This run uses the IHP SG13G2 PDK with a modified .lib file. The gates' delay, capacitance and power values were changed, so the results differ from those of the original IHP SG13G2. The other PDK files (.lef, .gds, wire RC) are unchanged.

[src/rtl/hsid_min_max_dist_if.sv]
// Shared constants and the accumulator output bus
// consumed by the min/max distance tracker.
package hsid_pkg;
  localparam int HSID_DATA_WIDTH_ACC   = 32;
  localparam int HSID_HSI_LIBRARY_SIZE = 16;
endpackage

interface hsid_min_max_dist_if #(
  parameter int DW = hsid_pkg::HSID_DATA_WIDTH_ACC,
  parameter int AW =
    $clog2(hsid_pkg::HSID_HSI_LIBRARY_SIZE)
);
  logic          acc_valid;
  logic          acc_last;
  logic [AW-1:0] acc_ref;
  logic [DW-1:0] acc_value;

  modport master (
    output acc_valid,
    output acc_last,
    output acc_ref,
    output acc_value
  );

  modport slave (
    input acc_valid,
    input acc_last,
    input acc_ref,
    input acc_value
  );
endinterface

[src/rtl/hsid_min_max_dist.sv]
// Tracks min/max final distance and its reference
// index over one pixel's library sweep.
module hsid_min_max_dist
  import hsid_pkg::*;
#(
  parameter int DATA_WIDTH_ACC = HSID_DATA_WIDTH_ACC,
  parameter int HSI_LIBRARY_SIZE = HSID_HSI_LIBRARY_SIZE,
  parameter int HSI_LIBRARY_SIZE_ADDR =
    $clog2(HSI_LIBRARY_SIZE)
) (
  input  logic clk,
  input  logic rst_n,
  input  logic clear,
  input  logic [HSI_LIBRARY_SIZE_ADDR:0] lib_size,
  hsid_min_max_dist_if.slave acc,
  output logic busy,
  output logic done,
  output logic error,
  output logic [DATA_WIDTH_ACC-1:0] min_dist,
  output logic [HSI_LIBRARY_SIZE_ADDR-1:0] min_ref,
  output logic [DATA_WIDTH_ACC-1:0] max_dist,
  output logic [HSI_LIBRARY_SIZE_ADDR-1:0] max_ref
);
  localparam int DW = DATA_WIDTH_ACC;
  localparam int AW = HSI_LIBRARY_SIZE_ADDR;
  localparam int LW = AW + 1;

  typedef enum logic {
    S_IDLE,
    S_TRACK
  } state_t;

  state_t        r_state, w_state_nx;
  logic [LW-1:0] r_lat, w_lat_nx;
  logic [LW-1:0] r_cnt, w_cnt_nx;
  logic [DW-1:0] r_min, w_min_nx;
  logic [DW-1:0] r_max, w_max_nx;
  logic [AW-1:0] r_min_ref, w_min_ref_nx;
  logic [AW-1:0] r_max_ref, w_max_ref_nx;
  logic          r_done, w_done_nx;
  logic          r_err, w_err_nx;

  logic          w_legal;
  logic          w_ev;
  logic          w_in;
  logic [LW-1:0] w_cnt_inc;

  assign w_legal = (lib_size != '0) &&
    (lib_size <= LW'(HSI_LIBRARY_SIZE));
  assign w_ev = (r_state == S_TRACK) &&
    acc.acc_valid && acc.acc_last;
  assign w_in = {1'b0, acc.acc_ref} < r_lat;
  assign w_cnt_inc = r_cnt + 1'b1;

  always_comb begin
    w_state_nx   = r_state;
    w_lat_nx     = r_lat;
    w_cnt_nx     = r_cnt;
    w_min_nx     = r_min;
    w_max_nx     = r_max;
    w_min_ref_nx = r_min_ref;
    w_max_ref_nx = r_max_ref;
    w_done_nx    = 1'b0;
    w_err_nx     = 1'b0;
    unique case (1'b1)
      (clear && w_legal): begin
        w_state_nx   = S_TRACK;
        w_lat_nx     = lib_size;
        w_cnt_nx     = '0;
        w_min_nx     = '1;
        w_max_nx     = '0;
        w_min_ref_nx = '0;
        w_max_ref_nx = '0;
      end
      (clear && !w_legal): begin
        w_state_nx = S_IDLE;
        w_err_nx   = 1'b1;
      end
      (!clear && w_ev && w_in): begin
        if (acc.acc_value < r_min) begin
          w_min_nx     = acc.acc_value;
          w_min_ref_nx = acc.acc_ref;
        end
        if (acc.acc_value > r_max) begin
          w_max_nx     = acc.acc_value;
          w_max_ref_nx = acc.acc_ref;
        end
        w_cnt_nx = w_cnt_inc;
        if (w_cnt_inc == r_lat) begin
          w_done_nx  = 1'b1;
          w_state_nx = S_IDLE;
        end
      end
      (!clear && w_ev && !w_in): begin
        w_err_nx = 1'b1;
      end
      default: ;
    endcase
  end

  always_ff @(posedge clk or negedge rst_n) begin
    if (!rst_n) begin
      r_state   <= S_IDLE;
      r_lat     <= '0;
      r_cnt     <= '0;
      r_min     <= '0;
      r_max     <= '0;
      r_min_ref <= '0;
      r_max_ref <= '0;
      r_done    <= 1'b0;
      r_err     <= 1'b0;
    end else begin
      r_state   <= w_state_nx;
      r_lat     <= w_lat_nx;
      r_cnt     <= w_cnt_nx;
      r_min     <= w_min_nx;
      r_max     <= w_max_nx;
      r_min_ref <= w_min_ref_nx;
      r_max_ref <= w_max_ref_nx;
      r_done    <= w_done_nx;
      r_err     <= w_err_nx;
    end
  end

  assign busy     = (r_state == S_TRACK);
  assign done     = r_done;
  assign error    = r_err;
  assign min_dist = r_min;
  assign max_dist = r_max;
  assign min_ref  = r_min_ref;
  assign max_ref  = r_max_ref;
endmodule
[src/flat_wrapper.sv]
// flat-port wrapper written by rule: the top's interface ports become plain ports
module hsid_min_max_dist_flat import hsid_pkg::*;
#(
  parameter int DATA_WIDTH_ACC = HSID_DATA_WIDTH_ACC,
  parameter int HSI_LIBRARY_SIZE = HSID_HSI_LIBRARY_SIZE,
  parameter int HSI_LIBRARY_SIZE_ADDR =
    $clog2(HSI_LIBRARY_SIZE)
)
  (clk, rst_n, clear, lib_size, busy, done, error, min_dist, min_ref, max_dist, max_ref, acc_acc_valid, acc_acc_last, acc_acc_ref, acc_acc_value);
  hsid_min_max_dist_if acc_i ();
  input  logic clk;
  input  logic rst_n;
  input  logic clear;
  input  logic [HSI_LIBRARY_SIZE_ADDR:0] lib_size;
  output logic busy;
  output logic done;
  output logic error;
  output logic [DATA_WIDTH_ACC-1:0] min_dist;
  output logic [HSI_LIBRARY_SIZE_ADDR-1:0] min_ref;
  output logic [DATA_WIDTH_ACC-1:0] max_dist;
  output logic [HSI_LIBRARY_SIZE_ADDR-1:0] max_ref;
  input wire logic [$bits(acc_i.acc_valid)-1:0] acc_acc_valid;
  input wire logic [$bits(acc_i.acc_last)-1:0] acc_acc_last;
  input wire logic [$bits(acc_i.acc_ref)-1:0] acc_acc_ref;
  input wire logic [$bits(acc_i.acc_value)-1:0] acc_acc_value;
  assign acc_i.acc_valid = acc_acc_valid;
  assign acc_i.acc_last = acc_acc_last;
  assign acc_i.acc_ref = acc_acc_ref;
  assign acc_i.acc_value = acc_acc_value;
  hsid_min_max_dist #(.DATA_WIDTH_ACC(DATA_WIDTH_ACC), .HSI_LIBRARY_SIZE(HSI_LIBRARY_SIZE), .HSI_LIBRARY_SIZE_ADDR(HSI_LIBRARY_SIZE_ADDR)) u_core (.clk(clk), .rst_n(rst_n), .clear(clear), .lib_size(lib_size), .acc(acc_i), .busy(busy), .done(done), .error(error), .min_dist(min_dist), .min_ref(min_ref), .max_dist(max_dist), .max_ref(max_ref));
endmodule
[config.mk]
export PLATFORM = ihp-sg13g2
export DESIGN_NAME = hsid_min_max_dist_flat
export DESIGN_NICKNAME = d
export VERILOG_FILES = /design/src/rtl/hsid_min_max_dist_if.sv /design/src/rtl/hsid_min_max_dist.sv /design/src/flat_wrapper.sv
export SDC_FILE = /design/constraint.sdc
export NUM_CORES = 1
export LEC_CHECK = 0
export BUFFER_PORTS_ARGS = -buffer_cell sg13g2_buf_2
export CAP_MARGIN = 15
export CORE_MARGIN = 17
export CORE_UTILIZATION = 40
export CTS_BUF_LIST = sg13g2_buf_4
export DETAILED_ROUTE_END_ITERATION = 10
export LIB_FILES = /design/modified/sg13g2_stdcell_typ_1p20V_25C.lib
export PLACE_DENSITY = 0.62
export SYNTH_ARGS = -nofsm -noshare
export SYNTH_HDL_FRONTEND = slang
export SYNTH_SLANG_ARGS = --single-unit
[constraint.sdc]
create_clock -name clk -period 1.5 [get_ports clk]
set_input_delay 0.225 -clock clk [delete_from_list [all_inputs] [get_ports clk]]
set_output_delay 0.225 -clock clk [all_outputs]
set_load 0.02 [all_outputs]
[ihp-sg13g2_excerpts/config.mk]
# Excerpt of ihp-sg13g2/config.mk
# The design's config.mk overrides what is set with ?=.
export DONT_USE_CELLS += \
sg13g2_lgcp_1 \
sg13g2_sighold \
sg13g2_slgcp_1 \
sg13g2_dfrbp_2
export IO_PLACER_V ?= Metal2
export IO_PLACER_H ?= Metal3
export CORE_MARGIN ?= 17.5
export PLACE_DENSITY ?= 0.65
export MIN_ROUTING_LAYER    ?= Metal2
export MAX_ROUTING_LAYER    ?= Metal5
[ihp-sg13g2_excerpts/tech.lef]
# Excerpt of ihp-sg13g2/lef/sg13g2_tech.lef
LAYER Metal1
  TYPE ROUTING ;
  DIRECTION HORIZONTAL ;
  PITCH 0.42 ;
  WIDTH 0.16 ;
END Metal1
LAYER Metal2
  TYPE ROUTING ;
  DIRECTION VERTICAL ;
  PITCH 0.48 ;
  WIDTH 0.20 ;
END Metal2
LAYER Metal3
  TYPE ROUTING ;
  DIRECTION HORIZONTAL ;
  PITCH 0.42 ;
  WIDTH 0.20 ;
END Metal3
LAYER Metal4
  TYPE ROUTING ;
  DIRECTION VERTICAL ;
  PITCH 0.48 ;
  WIDTH 0.20 ;
END Metal4
LAYER Metal5
  TYPE ROUTING ;
  DIRECTION HORIZONTAL ;
  PITCH 0.42 ;
  WIDTH 0.20 ;
END Metal5
# Excerpt of ihp-sg13g2/lef/sg13g2_stdcell.lef
SITE CoreSite
  CLASS CORE ;
  SIZE 0.48 BY 3.78 ;
END CoreSite
[ihp-sg13g2_excerpts/setRC.tcl]
# Excerpt of ihp-sg13g2/setRC.tcl
# Resistance in kohm and capacitance in pF, per um of wire. Final timing uses extracted values instead.
set_layer_rc -layer Metal2 -resistance 2.53519E-03 -capacitance 1.69121E-04
set_layer_rc -layer Metal3 -resistance 1.54329E-03 -capacitance 1.82832E-04
set_layer_rc -layer Metal4 -resistance 6.31424E-04 -capacitance 1.66454E-04
set_layer_rc -layer Metal5 -resistance 6.84051E-04 -capacitance 8.57431E-05
set_wire_rc -signal -resistance 2.07259E-03 -capacitance 1.73072E-04
set_wire_rc -clock -resistance 2.48603E-03 -capacitance 1.44812E-04
[ihp-sg13g2_excerpts/modified/cells.lib]
/* modified .lib (not the original values) */
/* Excerpt of the modified library that the flow read. Cells: for some kinds of gate, the type with
   the most instances after synthesis of the first run. Some cells of the worst setup path after
   synthesis of the first run are included. Delay tables are given for some arcs of that path, cut
   to the rows and columns near its slews and loads. Where several tables fit an arc's edges, the
   slowest sets its delay; tables that set no delay on this path are left out. Further tables are
   examples, with their first few index points only. Other cells, attributes and tables are omitted.
   */
/* /design/modified/sg13g2_stdcell_typ_1p20V_25C.lib (modified) */
library (sg13g2_stdcell_typ_1p20V_25C) {
  delay_model : table_lookup;
  capacitive_load_unit (1,pf);
  leakage_power_unit : "1pW";
  time_unit : "1ns";
  voltage_unit : "1V";
  input_threshold_pct_fall : 50;
  input_threshold_pct_rise : 50;
  nom_voltage : 1.2;
  output_threshold_pct_fall : 50;
  output_threshold_pct_rise : 50;
  slew_lower_threshold_pct_fall : 20;
  slew_lower_threshold_pct_rise : 20;
  slew_upper_threshold_pct_fall : 80;
  slew_upper_threshold_pct_rise : 80;
  power_lut_template (POWER_7x7ds1) {
    variable_1 : input_transition_time;
    variable_2 : total_output_net_capacitance;
  }
  lu_table_template (TIMING_DELAY_7x7ds1) {
    variable_1 : input_net_transition;
    variable_2 : total_output_net_capacitance;
  }
  power_lut_template (passive_POWER_7x1ds1) {
    variable_1 : input_transition_time;
  }
  cell (sg13g2_a21oi_1) {
    area : 9.072;
    cell_leakage_power : 109.898;
    pin (Y) {
      direction : "output";
      function : "!((A1*A2)+B1)";
      max_capacitance : 0.3;
    }
    pin (A1) {
      direction : "input";
      capacitance : 0.00286322;
      rise_capacitance : 0.00283662;
      fall_capacitance : 0.00288982;
    }
    pin (A2) {
      direction : "input";
      capacitance : 0.00289702;
      rise_capacitance : 0.00294103;
      fall_capacitance : 0.002853;
    }
    pin (B1) {
      direction : "input";
      capacitance : 0.00273438;
      rise_capacitance : 0.00280136;
      fall_capacitance : 0.0026674;
    }
  }
  cell (sg13g2_a221oi_1) {
    area : 14.5152;
    pin (Y) {
      direction : "output";
      function : "!((A1*A2)+(B1*B2)+C1)";
      max_capacitance : 0.3;
      timing () {
        related_pin : "B2";
        timing_sense : negative_unate;
        timing_type : combinational;
        when : "(A1 * !A2 * B1 * !C1)";
        cell_rise (TIMING_DELAY_7x7ds1) {
          index_1 ("0.0186, 0.0966, 0.174");
          index_2 ("0.001, 0.0234");
          values ( \
            "0.0665483, 0.190278", \
            "0.0844855, 0.209306", \
            "0.0976432, 0.225891" \
          );
        }
      }
    }
    pin (A1) {
      direction : "input";
      capacitance : 0.00281822;
      rise_capacitance : 0.00279419;
      fall_capacitance : 0.00284226;
    }
    pin (A2) {
      direction : "input";
      capacitance : 0.00285235;
      rise_capacitance : 0.00289822;
      fall_capacitance : 0.00280648;
    }
    pin (B1) {
      direction : "input";
      capacitance : 0.0027783;
      rise_capacitance : 0.0027704;
      fall_capacitance : 0.00278621;
    }
    pin (B2) {
      direction : "input";
      capacitance : 0.00286956;
      rise_capacitance : 0.00293099;
      fall_capacitance : 0.00280814;
    }
    pin (C1) {
      direction : "input";
      capacitance : 0.0027131;
      rise_capacitance : 0.0027867;
      fall_capacitance : 0.00263951;
    }
  }
  cell (sg13g2_and2_1) {
    area : 9.072;
    cell_leakage_power : 156.875;
    pin (X) {
      direction : "output";
      function : "(A*B)";
      max_capacitance : 0.3;
      timing () {
        related_pin : "A";
        timing_sense : positive_unate;
        timing_type : combinational;
        cell_rise (TIMING_DELAY_7x7ds1) {
          index_1 ("0.0186, 0.0966");
          index_2 ("0.001, 0.0234");
          values ( \
            "0.0411044, 0.0837508", \
            "0.0610621, 0.104312" \
          );
        }
      }
    }
    pin (A) {
      direction : "input";
      capacitance : 0.00223745;
      rise_capacitance : 0.00223905;
      fall_capacitance : 0.00223585;
    }
    pin (B) {
      direction : "input";
      capacitance : 0.00223179;
      rise_capacitance : 0.00227876;
      fall_capacitance : 0.00218481;
    }
  }
  cell (sg13g2_buf_16) {
    area : 45.36;
    pin (X) {
      direction : "output";
      function : "A";
      max_capacitance : 4.8;
      timing () {
        related_pin : "A";
        timing_sense : positive_unate;
        timing_type : combinational;
        cell_fall (TIMING_DELAY_7x7ds1) {
          index_1 ("0.0186, 0.0966");
          index_2 ("0.001, 0.3744");
          values ( \
            "0.0410299, 0.084214", \
            "0.065102, 0.109127" \
          );
        }
      }
    }
    pin (A) {
      direction : "input";
      capacitance : 0.0124464;
      rise_capacitance : 0.0126551;
      fall_capacitance : 0.0122377;
    }
  }
  cell (sg13g2_buf_2) {
    area : 9.072;
    cell_leakage_power : 143.421;
    pin (X) {
      direction : "output";
      function : "A";
      max_capacitance : 0.6;
    }
    pin (A) {
      direction : "input";
      capacitance : 0.00191206;
      rise_capacitance : 0.00194399;
      fall_capacitance : 0.00188013;
    }
  }
  cell (sg13g2_dfrbpq_1) {
    area : 48.9888;
    cell_leakage_power : 658.566;
    pin (Q) {
      direction : "output";
      function : "IQ";
      max_capacitance : 0.3;
      timing () {
        related_pin : "CLK";
        timing_sense : non_unate;
        timing_type : rising_edge;
        cell_rise (TIMING_DELAY_7x7ds1) {
          index_1 ("0.0186, 0.0966, 0.174");
          index_2 ("0.001, 0.0234, 0.039");
          values ( \
            "0.128176, 0.181676, 0.217195", \
            "0.158984, 0.212956, 0.24857", \
            "0.180033, 0.233905, 0.26951" \
          );
        }
      }
    }
    pin (CLK) {
      direction : "input";
      capacitance : 0.00265889;
      rise_capacitance : 0.00285058;
      fall_capacitance : 0.00243526;
      internal_power () {
        rise_power (passive_POWER_7x1ds1) {
          index_1 ("0.0186, 0.0966, 0.174");
          values ( \
            "0.00695948, 0.00671611, 0.00673275" \
          );
        }
      }
    }
    pin (D) {
      direction : "input";
      capacitance : 0.00136284;
      rise_capacitance : 0.00135315;
      fall_capacitance : 0.00137253;
    }
    pin (RESET_B) {
      direction : "input";
      capacitance : 0.00488319;
      rise_capacitance : 0.00489273;
      fall_capacitance : 0.00487524;
    }
    ff (IQ,IQN) {
      clear : "RESET_B'";
      clocked_on : "CLK";
      next_state : "D";
    }
  }
  cell (sg13g2_inv_1) {
    area : 5.4432;
    cell_leakage_power : 57.3329;
    pin (Y) {
      direction : "output";
      function : "!(A)";
      max_capacitance : 0.3;
      timing () {
        related_pin : "A";
        timing_sense : negative_unate;
        timing_type : combinational;
        cell_rise (TIMING_DELAY_7x7ds1) {
          index_1 ("0.0186, 0.0966");
          index_2 ("0.001, 0.0234");
          values ( \
            "0.0176856, 0.0730113", \
            "0.0342567, 0.109546" \
          );
        }
      }
    }
    pin (A) {
      direction : "input";
      capacitance : 0.00240866;
      rise_capacitance : 0.00245213;
      fall_capacitance : 0.0023652;
    }
  }
  cell (sg13g2_mux2_1) {
    area : 18.144;
    cell_leakage_power : 261.119;
    pin (X) {
      direction : "output";
      function : "(!S*A0)+(S*A1)";
      max_capacitance : 0.3;
      timing () {
        related_pin : "S";
        timing_sense : negative_unate;
        timing_type : combinational;
        when : "(A0 * !A1)";
        cell_rise (TIMING_DELAY_7x7ds1) {
          index_1 ("0.0186, 0.0966, 0.174");
          index_2 ("0.001, 0.0234, 0.039");
          values ( \
            "0.10285, 0.164476, 0.203353", \
            "0.132488, 0.194206, 0.233096", \
            "0.15092, 0.212615, 0.251435" \
          );
        }
      }
      internal_power () {
        related_pin : "S";
        rise_power (POWER_7x7ds1) {
          index_1 ("0.0186, 0.0966, 0.174");
          index_2 ("0.001, 0.0234, 0.039");
          values ( \
            "0.00481069, 0.00501241, 0.00502698", \
            "0.00476228, 0.00495377, 0.00498472", \
            "0.00474574, 0.00489971, 0.00493235" \
          );
        }
      }
    }
    pin (A0) {
      direction : "input";
      capacitance : 0.00236347;
      rise_capacitance : 0.00239956;
      fall_capacitance : 0.00232737;
    }
    pin (A1) {
      direction : "input";
      capacitance : 0.00245192;
      rise_capacitance : 0.00248787;
      fall_capacitance : 0.00241597;
    }
    pin (S) {
      direction : "input";
      capacitance : 0.00429276;
      rise_capacitance : 0.0043321;
      fall_capacitance : 0.00425343;
    }
  }
  cell (sg13g2_nand2b_1) {
    area : 9.072;
    cell_leakage_power : 183.924;
    pin (Y) {
      direction : "output";
      function : "!(!A_N*B)";
      max_capacitance : 0.3;
      internal_power () {
        related_pin : "B";
        rise_power (POWER_7x7ds1) {
          index_1 ("0.0186, 0.0966, 0.174");
          index_2 ("0.001, 0.0234, 0.039");
          values ( \
            "0.00191486, 0.00205836, 0.00203381", \
            "0.00177926, 0.00193474, 0.00195738", \
            "0.00190147, 0.00187819, 0.00191249" \
          );
        }
      }
    }
    pin (A_N) {
      direction : "input";
      capacitance : 0.00172648;
      rise_capacitance : 0.00174952;
      fall_capacitance : 0.00170344;
    }
    pin (B) {
      direction : "input";
      capacitance : 0.00232953;
      rise_capacitance : 0.00242066;
      fall_capacitance : 0.00223842;
    }
  }
  cell (sg13g2_nand4_1) {
    area : 10.8864;
    pin (Y) {
      direction : "output";
      function : "!(A*B*C*D)";
      max_capacitance : 0.3;
      timing () {
        related_pin : "A";
        timing_sense : negative_unate;
        timing_type : combinational;
        cell_fall (TIMING_DELAY_7x7ds1) {
          index_1 ("0.0186, 0.0966");
          index_2 ("0.001, 0.0234");
          values ( \
            "0.0359996, 0.148812", \
            "0.0524688, 0.169786" \
          );
        }
      }
    }
    pin (A) {
      direction : "input";
      capacitance : 0.00221069;
      rise_capacitance : 0.0022349;
      fall_capacitance : 0.00218648;
    }
    pin (B) {
      direction : "input";
      capacitance : 0.00231796;
      rise_capacitance : 0.00239237;
      fall_capacitance : 0.00224354;
    }
    pin (C) {
      direction : "input";
      capacitance : 0.00233238;
      rise_capacitance : 0.00241658;
      fall_capacitance : 0.00224818;
    }
    pin (D) {
      direction : "input";
      capacitance : 0.00230949;
      rise_capacitance : 0.00240338;
      fall_capacitance : 0.00221561;
    }
  }
  cell (sg13g2_nor2b_1) {
    area : 9.072;
    cell_leakage_power : 158.915;
    pin (Y) {
      direction : "output";
      function : "!(A+!B_N)";
      max_capacitance : 0.3;
    }
    pin (A) {
      direction : "input";
      capacitance : 0.00219261;
      rise_capacitance : 0.00224803;
      fall_capacitance : 0.00213718;
    }
    pin (B_N) {
      direction : "input";
      capacitance : 0.00169945;
      rise_capacitance : 0.0017221;
      fall_capacitance : 0.0016768;
    }
  }
  cell (sg13g2_nor4_2) {
    area : 21.7728;
    pin (Y) {
      direction : "output";
      function : "!(A+B+C+D)";
      max_capacitance : 0.6;
      timing () {
        related_pin : "A";
        timing_sense : negative_unate;
        timing_type : combinational;
        cell_rise (TIMING_DELAY_7x7ds1) {
          index_1 ("0.0186, 0.0966, 0.174");
          index_2 ("0.001, 0.0468");
          values ( \
            "0.084515, 0.293447", \
            "0.103862, 0.313211", \
            "0.116519, 0.328057" \
          );
        }
      }
    }
    pin (A) {
      direction : "input";
      capacitance : 0.00431916;
      rise_capacitance : 0.00426926;
      fall_capacitance : 0.00436905;
    }
    pin (B) {
      direction : "input";
      capacitance : 0.00428787;
      rise_capacitance : 0.00427486;
      fall_capacitance : 0.00430088;
    }
    pin (C) {
      direction : "input";
      capacitance : 0.00425404;
      rise_capacitance : 0.00427511;
      fall_capacitance : 0.00423298;
    }
    pin (D) {
      direction : "input";
      capacitance : 0.00415048;
      rise_capacitance : 0.00428901;
      fall_capacitance : 0.00401194;
    }
  }
  cell (sg13g2_o21ai_1) {
    area : 9.072;
    cell_leakage_power : 177.296;
    pin (Y) {
      direction : "output";
      function : "!((A1+A2)*B1)";
      max_capacitance : 0.3;
      timing () {
        related_pin : "A2";
        timing_sense : negative_unate;
        timing_type : combinational;
        cell_fall (TIMING_DELAY_7x7ds1) {
          index_1 ("0.0186, 0.0966");
          index_2 ("0.001, 0.0234");
          values ( \
            "0.0302782, 0.102928", \
            "0.0481755, 0.129931" \
          );
        }
      }
    }
    pin (A1) {
      direction : "input";
      capacitance : 0.00323669;
      rise_capacitance : 0.00332561;
      fall_capacitance : 0.00314776;
    }
    pin (A2) {
      direction : "input";
      capacitance : 0.00320698;
      rise_capacitance : 0.00338644;
      fall_capacitance : 0.00302751;
    }
    pin (B1) {
      direction : "input";
      capacitance : 0.00308124;
      rise_capacitance : 0.00316764;
      fall_capacitance : 0.00299485;
    }
  }
  cell (sg13g2_or2_1) {
    area : 9.072;
    cell_leakage_power : 183.832;
    pin (X) {
      direction : "output";
      function : "(A+B)";
      max_capacitance : 0.3;
      timing () {
        related_pin : "A";
        timing_sense : positive_unate;
        timing_type : combinational;
        cell_fall (TIMING_DELAY_7x7ds1) {
          index_1 ("0.0186, 0.0966, 0.174");
          index_2 ("0.001, 0.0234");
          values ( \
            "0.0908737, 0.154228", \
            "0.119646, 0.183807", \
            "0.139743, 0.205553" \
          );
        }
      }
    }
    pin (A) {
      direction : "input";
      capacitance : 0.00172812;
      rise_capacitance : 0.00172151;
      fall_capacitance : 0.00173473;
    }
    pin (B) {
      direction : "input";
      capacitance : 0.00160798;
      rise_capacitance : 0.00164427;
      fall_capacitance : 0.00157169;
    }
  }
  cell (sg13g2_xnor2_1) {
    area : 14.5152;
    cell_leakage_power : 241.511;
    pin (Y) {
      direction : "output";
      function : "!(A^B)";
      max_capacitance : 0.3;
      timing () {
        related_pin : "A";
        timing_sense : non_unate;
        timing_type : combinational;
        cell_rise (TIMING_DELAY_7x7ds1) {
          index_1 ("0.0186, 0.0966, 0.174");
          index_2 ("0.001, 0.0234");
          values ( \
            "0.0293739, 0.100664", \
            "0.0442464, 0.118035", \
            "0.0534855, 0.133038" \
          );
        }
      }
    }
    pin (A) {
      direction : "input";
      capacitance : 0.00511583;
      rise_capacitance : 0.00514603;
      fall_capacitance : 0.00508563;
    }
    pin (B) {
      direction : "input";
      capacitance : 0.00463036;
      rise_capacitance : 0.00464975;
      fall_capacitance : 0.00461098;
    }
  }
}
# results with the modified .lib
== After elaboration in Yosys (flattened, before gate mapping) ==
Index checks and enable logic that the tools add are counted.
Storage, ports and cells
  flip-flop bits (word level): 85
  bits of input ports: 46
  output and inout bits: 75
  logic and storage cells: 50
Operators by class
  $add $sub $neg: 1
  order comparisons: 4
  eq/ne operators: 4
  multiplexer cells: 14
  reduce and logical (&&, ||, !) cells: 18
Operators with widths (number)
  one-hot mux 32 bit (2 select lines): 2
  two-way mux 32 bit: 2
  greater-than comparator 32 bit: 1
  < comparator 32 bit: 1
  one-hot mux 4 bit (2 select lines): 2
  one-hot mux 5 bit (2 select lines): 1
  logical AND 1 bit: 8
  two-way mux 4 bit: 2
  inequality test 2 bit, second input constant: 3
  AND reduction 2 bit: 3
  adder 5 x 1 -> 5 bit, second input constant: 1
  == test 5 bit: 1
  less-or-equal comparator 5 bit, second input constant: 1
  < comparator 4 x 5 -> 1 bit: 1
  nonzero test 5 bit: 1
  two-way mux 1 bit: 4
  logical NOT 1 bit: 3
  one-hot mux 1 bit (3 select lines): 1
  nonzero test 3 bit: 1
  nonzero test 2 bit: 1
  OR reduction 2 bit: 1

== Logic depth before layout (Yosys ltp) ==
Gate-level depths: netlist of the first run.
  word-level depth: 6
  depth in mapped cells: 12
  gate-level depth less buffers: 8

== Least setup slack after synthesis of the first run ==
Ideal clock, no wire load.
  path type: input -> register
  from: in acc_acc_value[27]
  to: reg u_core.r_max[15] (netlist: u_core.max_dist[15])
  setup time: 0.096 ns
  arrival: 1.020 ns
  data required time: 1.404 ns
  path slack: 0.384 ns
  stages: 10
  cells stage by stage: buf_16 > or2_1 > a221oi_1 > nand4_1 > or2_1 > nor4_2 > o21ai_1 > buf_8 > buf_16 > mux2_1
Between the ends
  cells in the longest elaborated chain, start to end: 3
RTL lines
  from (decl): RTL line flat_wrapper.sv:25  | input wire logic [$bits(acc_i.acc_value)-1:0] acc_acc_value;
  greater-than comparator 32 bit: RTL line hsid_min_max_dist.sv:84  | if (acc.acc_value > r_max) begin
  inequality test 2 bit (no line)
  AND reduction 2 bit (no line)
  to (signal assigned): RTL line hsid_min_max_dist.sv:117  | r_max <= w_max_nx;
  to (decl): RTL line hsid_min_max_dist.sv:37  | logic [DW-1:0] r_max, w_max_nx;
No other way between the ends.
A chain may end at the register's enable or synchronous reset.

== Worst setup path after layout of the first run ==
  from: reg u_core.r_max[27] (netlist: u_core.max_dist[27])
  to: reg u_core.r_max[1] (netlist: u_core.max_dist[1])
Between the ends
  cells in the longest elaborated chain, start to end: 3
RTL lines (RTL line)
  greater-than comparator 32 bit: hsid_min_max_dist.sv:84
  inequality test 2 bit (no line)
  AND reduction 2 bit (no line)
No other way between the ends.

== Cells and area after synthesis of the first run, for the excerpt's cell types ==
Instances and area
  dfrbpq_1: number 85, area of all instances 4164.0 sq um
  mux2_1: number 70, area of all instances 1270.1 sq um
  nand2b_1: number 61, area of all instances 553.4 sq um
  o21ai_1: number 44, area of all instances 399.2 sq um
  inv_1: number 42, area of all instances 228.6 sq um
  a21oi_1: number 33, area of all instances 299.4 sq um
  and2_1: number 31, area of all instances 281.2 sq um
  buf_2: number 24, area of all instances 217.7 sq um
  nor2b_1: number 22, area of all instances 199.6 sq um
  xnor2_1: number 17, area of all instances 246.8 sq um
  a221oi_1: number 15, area of all instances 217.7 sq um
  nand4_1: number 9, area of all instances 98.0 sq um
  or2_1: number 9, area of all instances 81.6 sq um
  buf_16: number 4, area of all instances 181.4 sq um
  nor4_2: number 1, area of all instances 21.8 sq um
  other types (17): number 149, area of all instances 1543.8 sq um
  total: number 616, area of all instances 10004.3 sq um

== Worst setup path after synthesis of the first run, arc by arc ==
Ideal clock, no wire load.
Launch
  path type: input -> register
  input arrival: 0.2250 ns
Arc by arc
  buf_16: arc A -> X, edge in and out fall -> fall, slew at the input 0.0000 ns, fanout 8, output load 0.0214 pF, arc delay 0.0376 ns
  or2_1: arc A -> X, edge in and out fall -> fall, slew at the input 0.0126 ns, fanout 1, output load 0.0028 pF, arc delay 0.0938 ns
  a221oi_1: arc B2 -> Y, edge in and out fall -> rise, slew at the input 0.0281 ns, fanout 2, output load 0.0050 pF, arc delay 0.0910 ns
  nand4_1: arc A -> Y, edge in and out rise -> fall, slew at the input 0.0822 ns, fanout 3, output load 0.0067 pF, arc delay 0.0790 ns
  or2_1: arc A -> X, edge in and out fall -> fall, slew at the input 0.0740 ns, fanout 1, output load 0.0044 pF, arc delay 0.1209 ns
  nor4_2: arc A -> Y, edge in and out fall -> rise, slew at the input 0.0319 ns, fanout 1, output load 0.0034 pF, arc delay 0.0987 ns
  o21ai_1: arc A2 -> Y, edge in and out rise -> fall, slew at the input 0.0710 ns, fanout 1, output load 0.0062 pF, arc delay 0.0604 ns
  buf_8: arc A -> X, edge in and out fall -> fall, slew at the input 0.0430 ns, fanout 9, output load 0.0622 pF, arc delay 0.0626 ns
  buf_16: arc A -> X, edge in and out fall -> fall, slew at the input 0.0255 ns, fanout 10, output load 0.0425 pF, arc delay 0.0480 ns
  mux2_1: arc S -> X, edge in and out fall -> rise, slew at the input 0.0157 ns, fanout 1, output load 0.0014 pF, arc delay 0.1027 ns
End of the path
  arrival: 1.0198 ns
  data required time: 1.4043 ns
  path slack: 0.3845 ns

# results with the modified .lib
==> metrics, run 1 <==
status=finished, violations left; failing checks=fanout limit; initial core utilization=0.410; wire per inst=28.7 um; CORE AREA=24,400 um^2; critical path arrival=1350 ps; max-fanout violation count=1; Leakage=827 nW; # IOs=121; Total GRT Usage=0.0789; synthesized cell area=10,000 um^2; ranking of synthesized cells by area=dfrbpq_1 (42%), mux2_1 (13%), nand2b_1 (5.5%), o21ai_1 (4.0%), a21oi_1 (3.0%); max frequency=787 MHz; worst slew pin tran=191 ps; Bufs on Longest Clock Path=2; Post-CTS Setup Bufs=0; final setup violation count=0; area grow syn2layout=11.2%; Max Slew Vio Count=0; proportion of layout cells with a drive suffix above 1=0.214; WS Path Type=reg2reg; Worst-path clk slew=30 ps; Worst-Skew Late Latency=170 ps; RSZ-0062 raised after global routing=false; Die X=192 um; Post-Route WL=21,500 um; Peak VDD IR=4.98 mV; clk root buf=buf_4; yosys warns=1; initial antenna violation count=0; Initial DRC Count=294; # H-tree levels=4; Max FO, Critical Path=8; Pwr per Cell Area=331 nW/um^2; top-count cell post-synth=dfrbpq_1; Final Hold Fails=0; clock sink count=85; Post-Synthesis Cells=616; die height=192 um; max-capacitance violation count=0; # DRC=0; die area=36,900 um^2; DRT antenna net count=0; wire length on Metal4=328 um; FF-to-FF path depth=9; DP HPWL=17,400 um; Well Taps=0; XOR/XNOR share of the synthesized area=0.0435; multiplexer share of the synthesized area=0.141; Hold Buf Count CTS=0; first-pass GRT wire length=33,100 um; vias per inst=6.05; syn avg cell area=16.2 um^2; Startpoint Class=flip-flop; CTS tree=built; setup TNS=0 ps; critical path capture point type=flip-flop; total power=3.68 mW; WL Metal2=11,500 um; drt first pass iters=4; register bit total from synthesis=85; Setup Skew=5.26 ps; Cell variety after synth=32; Routed Metal3 length=9650 um; Post-synth top cells=dfrbpq_1 (85), mux2_1 (70), nand2b_1 (61); simple-gate share of the synthesized area=0.203; main combinational cell family by area after synthesis=simple AND/OR/NAND/NOR gates; largest net degree at the start of global routing=17; headroom to the max-slew limit=0.924; Required @ worst endpoint=1580 ps; register area share after synthesis=0.416; ANT cells=0; DR vias=4,547; Primary FF master, synth=dfrbpq_1; compound-cell area share of the yosys netlist=0.102; Hold Path Cell Cnt=3; post-cts sizing count=0; Rows=41; Period minus WS final=1270 ps; total grt overflow=0; syn_nets=662; Hold Path Class=in2reg; Layout Nets=788; IO buf count=120; Synth top area share=0.416; cell taking the most area after synthesis=dfrbpq_1; CTS buffer count=17; fin crit share=0.848; routability cong.=0.504; vias in the first global route=4,811
-- sequential cells by signal, summed over array words and instances (netlist names) --
name             flops
u_core.r_lat         5
u_core.max_ref       4
u_core.min_dist     32
u_core.done          1
u_core.max_dist     32
u_core.min_ref       4
u_core.busy          1
u_core.r_cnt         5
u_core.error         1
-- stage by stage --
stage	hold WS, ps	util	worst slack (ps)	std cells	instance area (um^2)
after floorplan	220	-	384	616	10000
after global placement	238	0.439	130	723	10700
after detailed placement	239	0.439	78.6	723	10700
after CTS	192	0.456	196	751	11100
after global routing	182	0.456	76.2	751	11100
final	205	0.456	229	751	11100
-- critical path: stages (launching register included) --
cell	delay [ps]
dfrbpq_1	170
or2_1	110
a221oi_1	110
nand4_1	140
or2_1	140
nor4_2	110
o21ai_1	60
buf_1	70
buf_1	110
mux2_2	150
-- cells by family (layout without fill, tap and decap cells) --
family | Yosys count | after routing
flip-flops | 85 | 85
AO/OA/AOI/OAI | 101 | 101
XOR/XNOR | 30 | 30
AND/OR/NAND/NOR | 222 | 222
multiplexers | 77 | 77
buffers and inverters | 101 | 236
-- path summary, 6_finish.rpt --
check | startpoint | endpoint | slack [ps]
hold / removal | clear | u_core.error | 200
min in group asynchronous | rst_n | u_core.max_dist[18] | 220
setup / recovery | u_core.max_dist[27] | u_core.max_dist[1] | 230
setup reg to reg | u_core.max_dist[27] | u_core.max_dist[1] | 230
max in group asynchronous | rst_n | u_core.max_dist[30] | 900
hold reg to reg | u_core.r_cnt[4] | u_core.r_cnt[4] | 240
-- placed cells by master, fill, tap and decap left out, types with 17 or more instances in the layout --
cell type  instances
buf_1             42
buf_2            124
xnor2_1           17
nor2b_1           22
and2_1            31
dfrbpq_1          85
o21ai_1           44
inv_1             42
nand2_1           35
mux2_1            70
nand2b_1          61
buf_4             28
nor2_1            18
a21oi_1           33
-- final cells by class --
type / count / area (um^2)
clock buffers: 28 / 406
multi-input cells: 430 / 4890
repair buffers: 166 / 1430
flip-flops and latches: 85 / 4160
fillers: 1498 / 13300
inverters: 42 / 229
-- report_power, final --
part / internal (mW) / total, mW / switching [mW]
Combinational: 0.254 / 0.672 / 0.418
Sequential: 2.01 / 2.13 / 0.112
Clock: 0.367 / 0.886 / 0.519
Total: 2.63 / 3.68 / 1.05
-- per-layer routing --
layer   GRT usage  vias to the layer above  part of all wire
Metal5          0                        -                 0
Metal4    0.00169                        0             0.015
Metal3      0.127                       65              0.45
Metal2      0.194                     2088              0.54
Metal1          -                     2394                 -
(Power assumes the default switching activity.)
==> run 2, diff against run 1 <==
PLACE_DENSITY = 0.65   (was 0.62)
clock period = 1 ns   (was 1.5 ns; I/O delays follow)
# results with the modified .lib
==> metrics, run 2 (synthesis gave the netlist of run 1 again) <==
slowest stage delay, CP=160 ps (about the same); Bufs on Longest Clock Path=2 (unchanged); RSZ-0062 raised after global routing=true; fillers=1,413 (-5.7%); Worst-Skew Late Latency=180 ps (about the same); final setup violation count=72 (+72); most frequent cells in the layout=buf_1 (195), buf_2 (152), dfrbpq_1 (78); routability cong.=0.532 (+5.5%); combinational power share=0.221 (+0.039); first-pass GRT wire length=36,300 um (+9.7%); CP startpoint=u_core.max_dist[23]; FF-to-FF path depth=16 (+7); CP delay by family, top=buffers and inverters; Worst R2R Start=u_core.max_dist[23]; DRT antenna net count=0 (unchanged); final worst setup slack=-120 ps (-348 ps); IO buf count=120 (unchanged); CORE AREA=24,400 um^2 (unchanged); fin crit share=1.12 (+0.272); WS Path Type=reg2reg; commonest non-fill, non-tap cell in the layout=buf_1; Rows=41 (unchanged); DR vias=5,280 (+16%); wire per inst=24.6 um (-14%); Critical Path Most Common Cell=buf_1; Hold Slack=132 ps (-72.4 ps); Seq pwr share=0.542 (-0.035); Final Hold Fails=0 (unchanged); max frequency=893 MHz (+14%); Peak VDD IR=5.14 mV (+3.1%); initial core utilization=0.410 (unchanged); DP HPWL=19,000 um (+9.4%); Layout Nets=988 (+25%); # IOs=121 (unchanged); Hold Path Class=in2reg; worst slew pin tran=164 ps (-27.5 ps); status=finished, violations left; # DRC=0 (unchanged); largest net degree at the start of global routing=17 (unchanged); clock share of power=0.238 (-0.003); worst reg2reg setup slack=-120 ps (-350 ps); max-capacitance violation count=0 (unchanged); P_int=4.08 mW (+55%); CP bufs+invs=9 (+7); Total GRT Usage=0.0860 (+0.00709); sw frac=0.293 (+0.00840); die area=36,900 um^2 (unchanged); die height=192 um (unchanged); initial antenna violation count=0 (unchanged); Setup Skew=6.63 ps (+1.37 ps); Startpoint Class=flip-flop; Die X=192 um (unchanged); Layout Utilization=0.538 (+0.0827); max-fanout violation count=1 (unchanged); failing checks=fanout limit, setup timing; drt first pass iters=7 (+3); # H-tree levels=4 (unchanged); net switching power=1.69 mW (+61%); CTS tree=built; Required @ worst endpoint=1080 ps (-500 ps); Max FO, Critical Path=5 (-3); critical path arrival=1200 ps (-150 ps); ANT cells=0 (unchanged); Initial DRC Count=255 (-13%); Well Taps=0 (unchanged); area grow syn2layout=31.3%; vias per inst=5.53 (-8.6%); Max Slew Vio Count=0 (unchanged); headroom to the max-slew limit=0.935 (+0.0110); clk root buf=buf_4; CP Capture Point=u_core.max_ref[1]; clock sink count=85 (unchanged); Pwr per Cell Area=440 nW/um^2 (+33%); reg-to-reg endpoint=u_core.max_ref[1]; critical path capture point type=flip-flop; WP depth=16 (+7); CP max stage cell=dfrbpq_2; CTS buffer count=17 (unchanged); Post-Route WL=23,500 um (+9.2%); vias in the first global route=5,510 (+15%); Worst-path clk slew=30 ps (about the same); critical path, cell by cell=or2_1 -> a221oi_1 -> buf_2 -> buf_1 -> buf_1 -> buf_1 -> buf_1 -> buf_1 -> inv_2 -> a21oi_2 -> o21ai_1 -> nand3_1 -> o21ai_1 -> buf_4 -> buf_8 -> mux2_2; Leakage=731 nW (-12%); proportion of layout cells with a drive suffix above 1=0.236 (+0.0215); Period minus WS final=1120 ps (-152 ps); total grt overflow=0 (unchanged)
## run 2: what timing repair did
item	CTS	global route
resized for setup	38	25
cloned	0	0
setup buffers	12	4
hold buffers	0	0
pin swaps	15	18
setup endpoints to repair	72	79
## run 2: power by group through the flow
stage	Combinational [mW]	Clock, mW	Sequential, mW
after floorplan	0.581	0	3.27
after global placement	1.18	0	3.14
after detailed placement	1.22	0	3.15
after CTS	1.26	1.40	3.13
after global routing	1.43	1.55	3.15
final	1.28	1.37	3.13
## run 2: area by class of cell
type / instances / area [um^2] / area share
Clock inverter: 3 / 16.3 / 0.00124
Inverter: 42 / 230 / 0.0175
Sequential cell: 85 / 4180 / 0.318
Multi-Input combinational cell: 430 / 4970 / 0.378
Timing Repair Buffer: 366 / 3340 / 0.254
Clock buffer: 28 / 406 / 0.0309
## run 2: routing by layer
layer | vias to the layer above | GRT usage | wire (um)
Metal3 | 137 | 0.132 | 10000
Metal4 | 0 | 0.00289 | 890
Metal1 | 2808 | - | -
Metal5 | - | 0 | 0
Metal2 | 2335 | 0.219 | 12600
## run 2: through the flow
stage | cells | instance area, um^2 | power [mW] | TNS (ps) | setup WS (ps)
floorplan | 616 | 10000 | 3.85 | -1180 | -37.7
global placement | 911 | 12200 | 4.33 | -10730 | -166
detailed placement | 911 | 12200 | 4.37 | -12050 | -200
CTS | 954 | 13000 | 5.79 | -5470 | -104
global route | 954 | 13100 | 6.13 | -10150 | -174
finish | 954 | 13100 | 5.78 | -5520 | -120
## run 2: worst min path at each step
| stage | slack [ps] | end | cells past startpoint | from |
|---|---|---|---|---|
| after detailed placement | 240 | u_core.r_cnt[4] | 1 | u_core.r_cnt[4] |
| after floorplan | 220 | u_core.r_cnt[4] | 1 | u_core.r_cnt[4] |
| after global routing | 100 | u_core.r_lat[1] | 2 | lib_size[1] |
| after global placement | 230 | u_core.r_cnt[4] | 1 | u_core.r_cnt[4] |
| after CTS | 120 | u_core.r_lat[0] | 2 | lib_size[0] |
| final | 130 | u_core.r_lat[0] | 2 | lib_size[0] |
## run 2: worst reg2reg max path: cells and delay by family, from the launching register on
family	cells	stage delay [ps]
buffers and inverters	9	430
flip-flops	1	160
AO/OA/AOI/OAI	4	190
multiplexers	1	140
AND/OR/NAND/NOR	2	120
==> run 3, diff against run 2 <==
clock period = 0.9 ns   (was 1 ns; I/O delays follow)
# results with the modified .lib
==> metrics, run 3 (synthesis gave the netlist of run 1 again) <==
clock sink count=85 (unchanged); DP Area=12,400 um^2 (+1.8%); total grt overflow=0 (unchanged); Peak VDD IR=8.80 mV (+71%); most frequent cells in the layout=buf_1 (214), buf_2 (153), dfrbpq_1 (80); max-capacitance violation count=0 (unchanged); Worst-Skew Late Latency=170 ps (about the same); final setup violation count=76 (+5.6%); initial antenna violation count=0 (unchanged); first-pass GRT wire length=37,000 um (+1.9%); final worst setup slack=-253 ps (-133 ps); largest net degree at the start of global routing=17 (unchanged); Initial DRC Count=242 (-5.1%); routability cong.=0.528 (-0.71%); drt first pass iters=4 (-3); die area=36,900 um^2 (unchanged); Bufs on Longest Clock Path=2 (unchanged); Max FO, Critical Path=8 (+3); Finished Cell Area=13,400 um^2 (+2.1%); Leakage=720 nW (-1.6%); Well Taps=0 (unchanged); hold path startpoint=lib_size[0]; IO buf count=120 (unchanged); Setup Skew=6.77 ps (+0.140 ps); Pwr per Cell Area=479 nW/um^2 (+8.9%); Worst-path clk slew=30 ps (about the same); WS Path Type=reg2reg; ANT cells=0 (unchanged); DR vias=5,314 (+0.64%); Required @ worst endpoint=970 ps (-110 ps); DP HPWL=19,300 um (+1.5%); Worst R2R Start=u_core.max_dist[20]; fin crit share=1.28 (+0.161); setup TNS=-14,320 ps (-8800 ps); commonest non-fill, non-tap cell in the layout=buf_1; critical path capture point type=flip-flop; Die X=192 um (unchanged); die height=192 um (unchanged); DRT antenna net count=0 (unchanged); vias per inst=5.43 (-1.9%); wire per inst=24.1 um (-2.1%); Hold Path Class=in2reg; area grow syn2layout=34.1%; max-fanout violation count=1 (unchanged); RSZ-0062 raised after global routing=true; # H-tree levels=4 (unchanged); Total GRT Usage=0.0874 (+0.00138); critical path arrival=1220 ps (+20 ps); CORE AREA=24,400 um^2 (unchanged); vias in the first global route=5,639 (+2.3%); Startpoint Class=flip-flop; failing checks=fanout limit, setup timing; # IOs=121 (unchanged); clk root buf=buf_4; initial core utilization=0.410 (unchanged); CTS tree=built; CP startpoint=u_core.max_dist[20]; worst slew pin tran=191 ps (+27.3 ps); max frequency=867 MHz (-2.9%); CTS buffer count=17 (unchanged); Hold Slack=124 ps (-7.69 ps); Layout Nets=1,012 (+2.4%); Post-Route WL=23,600 um (+0.43%); headroom to the max-slew limit=0.924 (-0.0109); Period minus WS final=1150 ps (+33.2 ps); Final Hold Fails=0 (unchanged); Max Slew Vio Count=0 (unchanged); proportion of layout cells with a drive suffix above 1=0.230 (-0.00602); # DRC=0 (unchanged); Rows=41 (unchanged); status=finished, violations left
run 3: cell count changes in the layout (fill, tap and decap cells not counted), moves of 2 or more:
| cell | delta |
|---|---|
| buf_1 | +19 |
| buf_16 | +3 |
| dfrbpq_1 | +2 |
| dfrbpq_2 | -2 |
| inv_1 | +2 |
| nor3_1 | +2 |
| nor3_2 | -2 |
run 3: critical path, cell delays in order, from the launching register on:
cell      delay [ps]
dfrbpq_1         160
xor2_1            50
nor4_1           190
nand4_1          110
or2_1            130
nor4_2           110
o21ai_1           70
buf_4             70
buf_8             50
mux2_1           120
run 3: through the flow:
step	instances	util	setup WS, ps	power, mW
finish	979	0.550	-253	6.42
global route	979	0.550	-342	6.86
CTS	977	0.542	-254	6.48
detailed placement	940	0.507	-310	4.89
global placement	940	0.507	-298	4.84
floorplan	616	-	-125	4.28
run 3: layer usage:
metal   up-vias  wire [um]  GRT usage
Metal1     2853          -          -
Metal2     2351      12700      0.220
Metal3      110      10100      0.134
Metal4        0        814    0.00506
Metal5        -          0          0
run 3: power breakdown:
part	internal [mW]	switching, mW	total, mW
Combinational	0.578	0.875	1.45
Sequential	3.36	0.104	3.46
Clock	0.623	0.887	1.51
run 3: area by class of cell:
type | count | area, um^2
inverters | 42 | 229
repair buffers | 390 | 3640
fillers | 1415 | 11000
multi-input cells | 430 | 4950
clock inverters | 4 | 21.8
clock buffers | 28 | 406
flip-flops and latches | 85 | 4170
run 3: worst paths after layout:
| check | endpoint | slack, ps | depth (start not counted) |
|---|---|---|---|
| min | u_core.r_lat[0] | 120 | 2 |
| max | u_core.max_dist[18] | -250 | 9 |
| min in group asynchronous | u_core.min_ref[1] | 150 | 1 |
| max reg2reg | u_core.max_dist[18] | -250 | 9 |
| min reg2reg | u_core.r_cnt[2] | 260 | 1 |
| max in group asynchronous | u_core.min_dist[23] | 410 | 3 |
run 3: what timing repair did:
item | in CTS | in global routing
hold buffers | 0 | 0
setup buffers | 7 | 2
endpoints found under the setup margin | 79 | 79
gates resized for setup | 41 | 11
pin swaps | 12 | 6
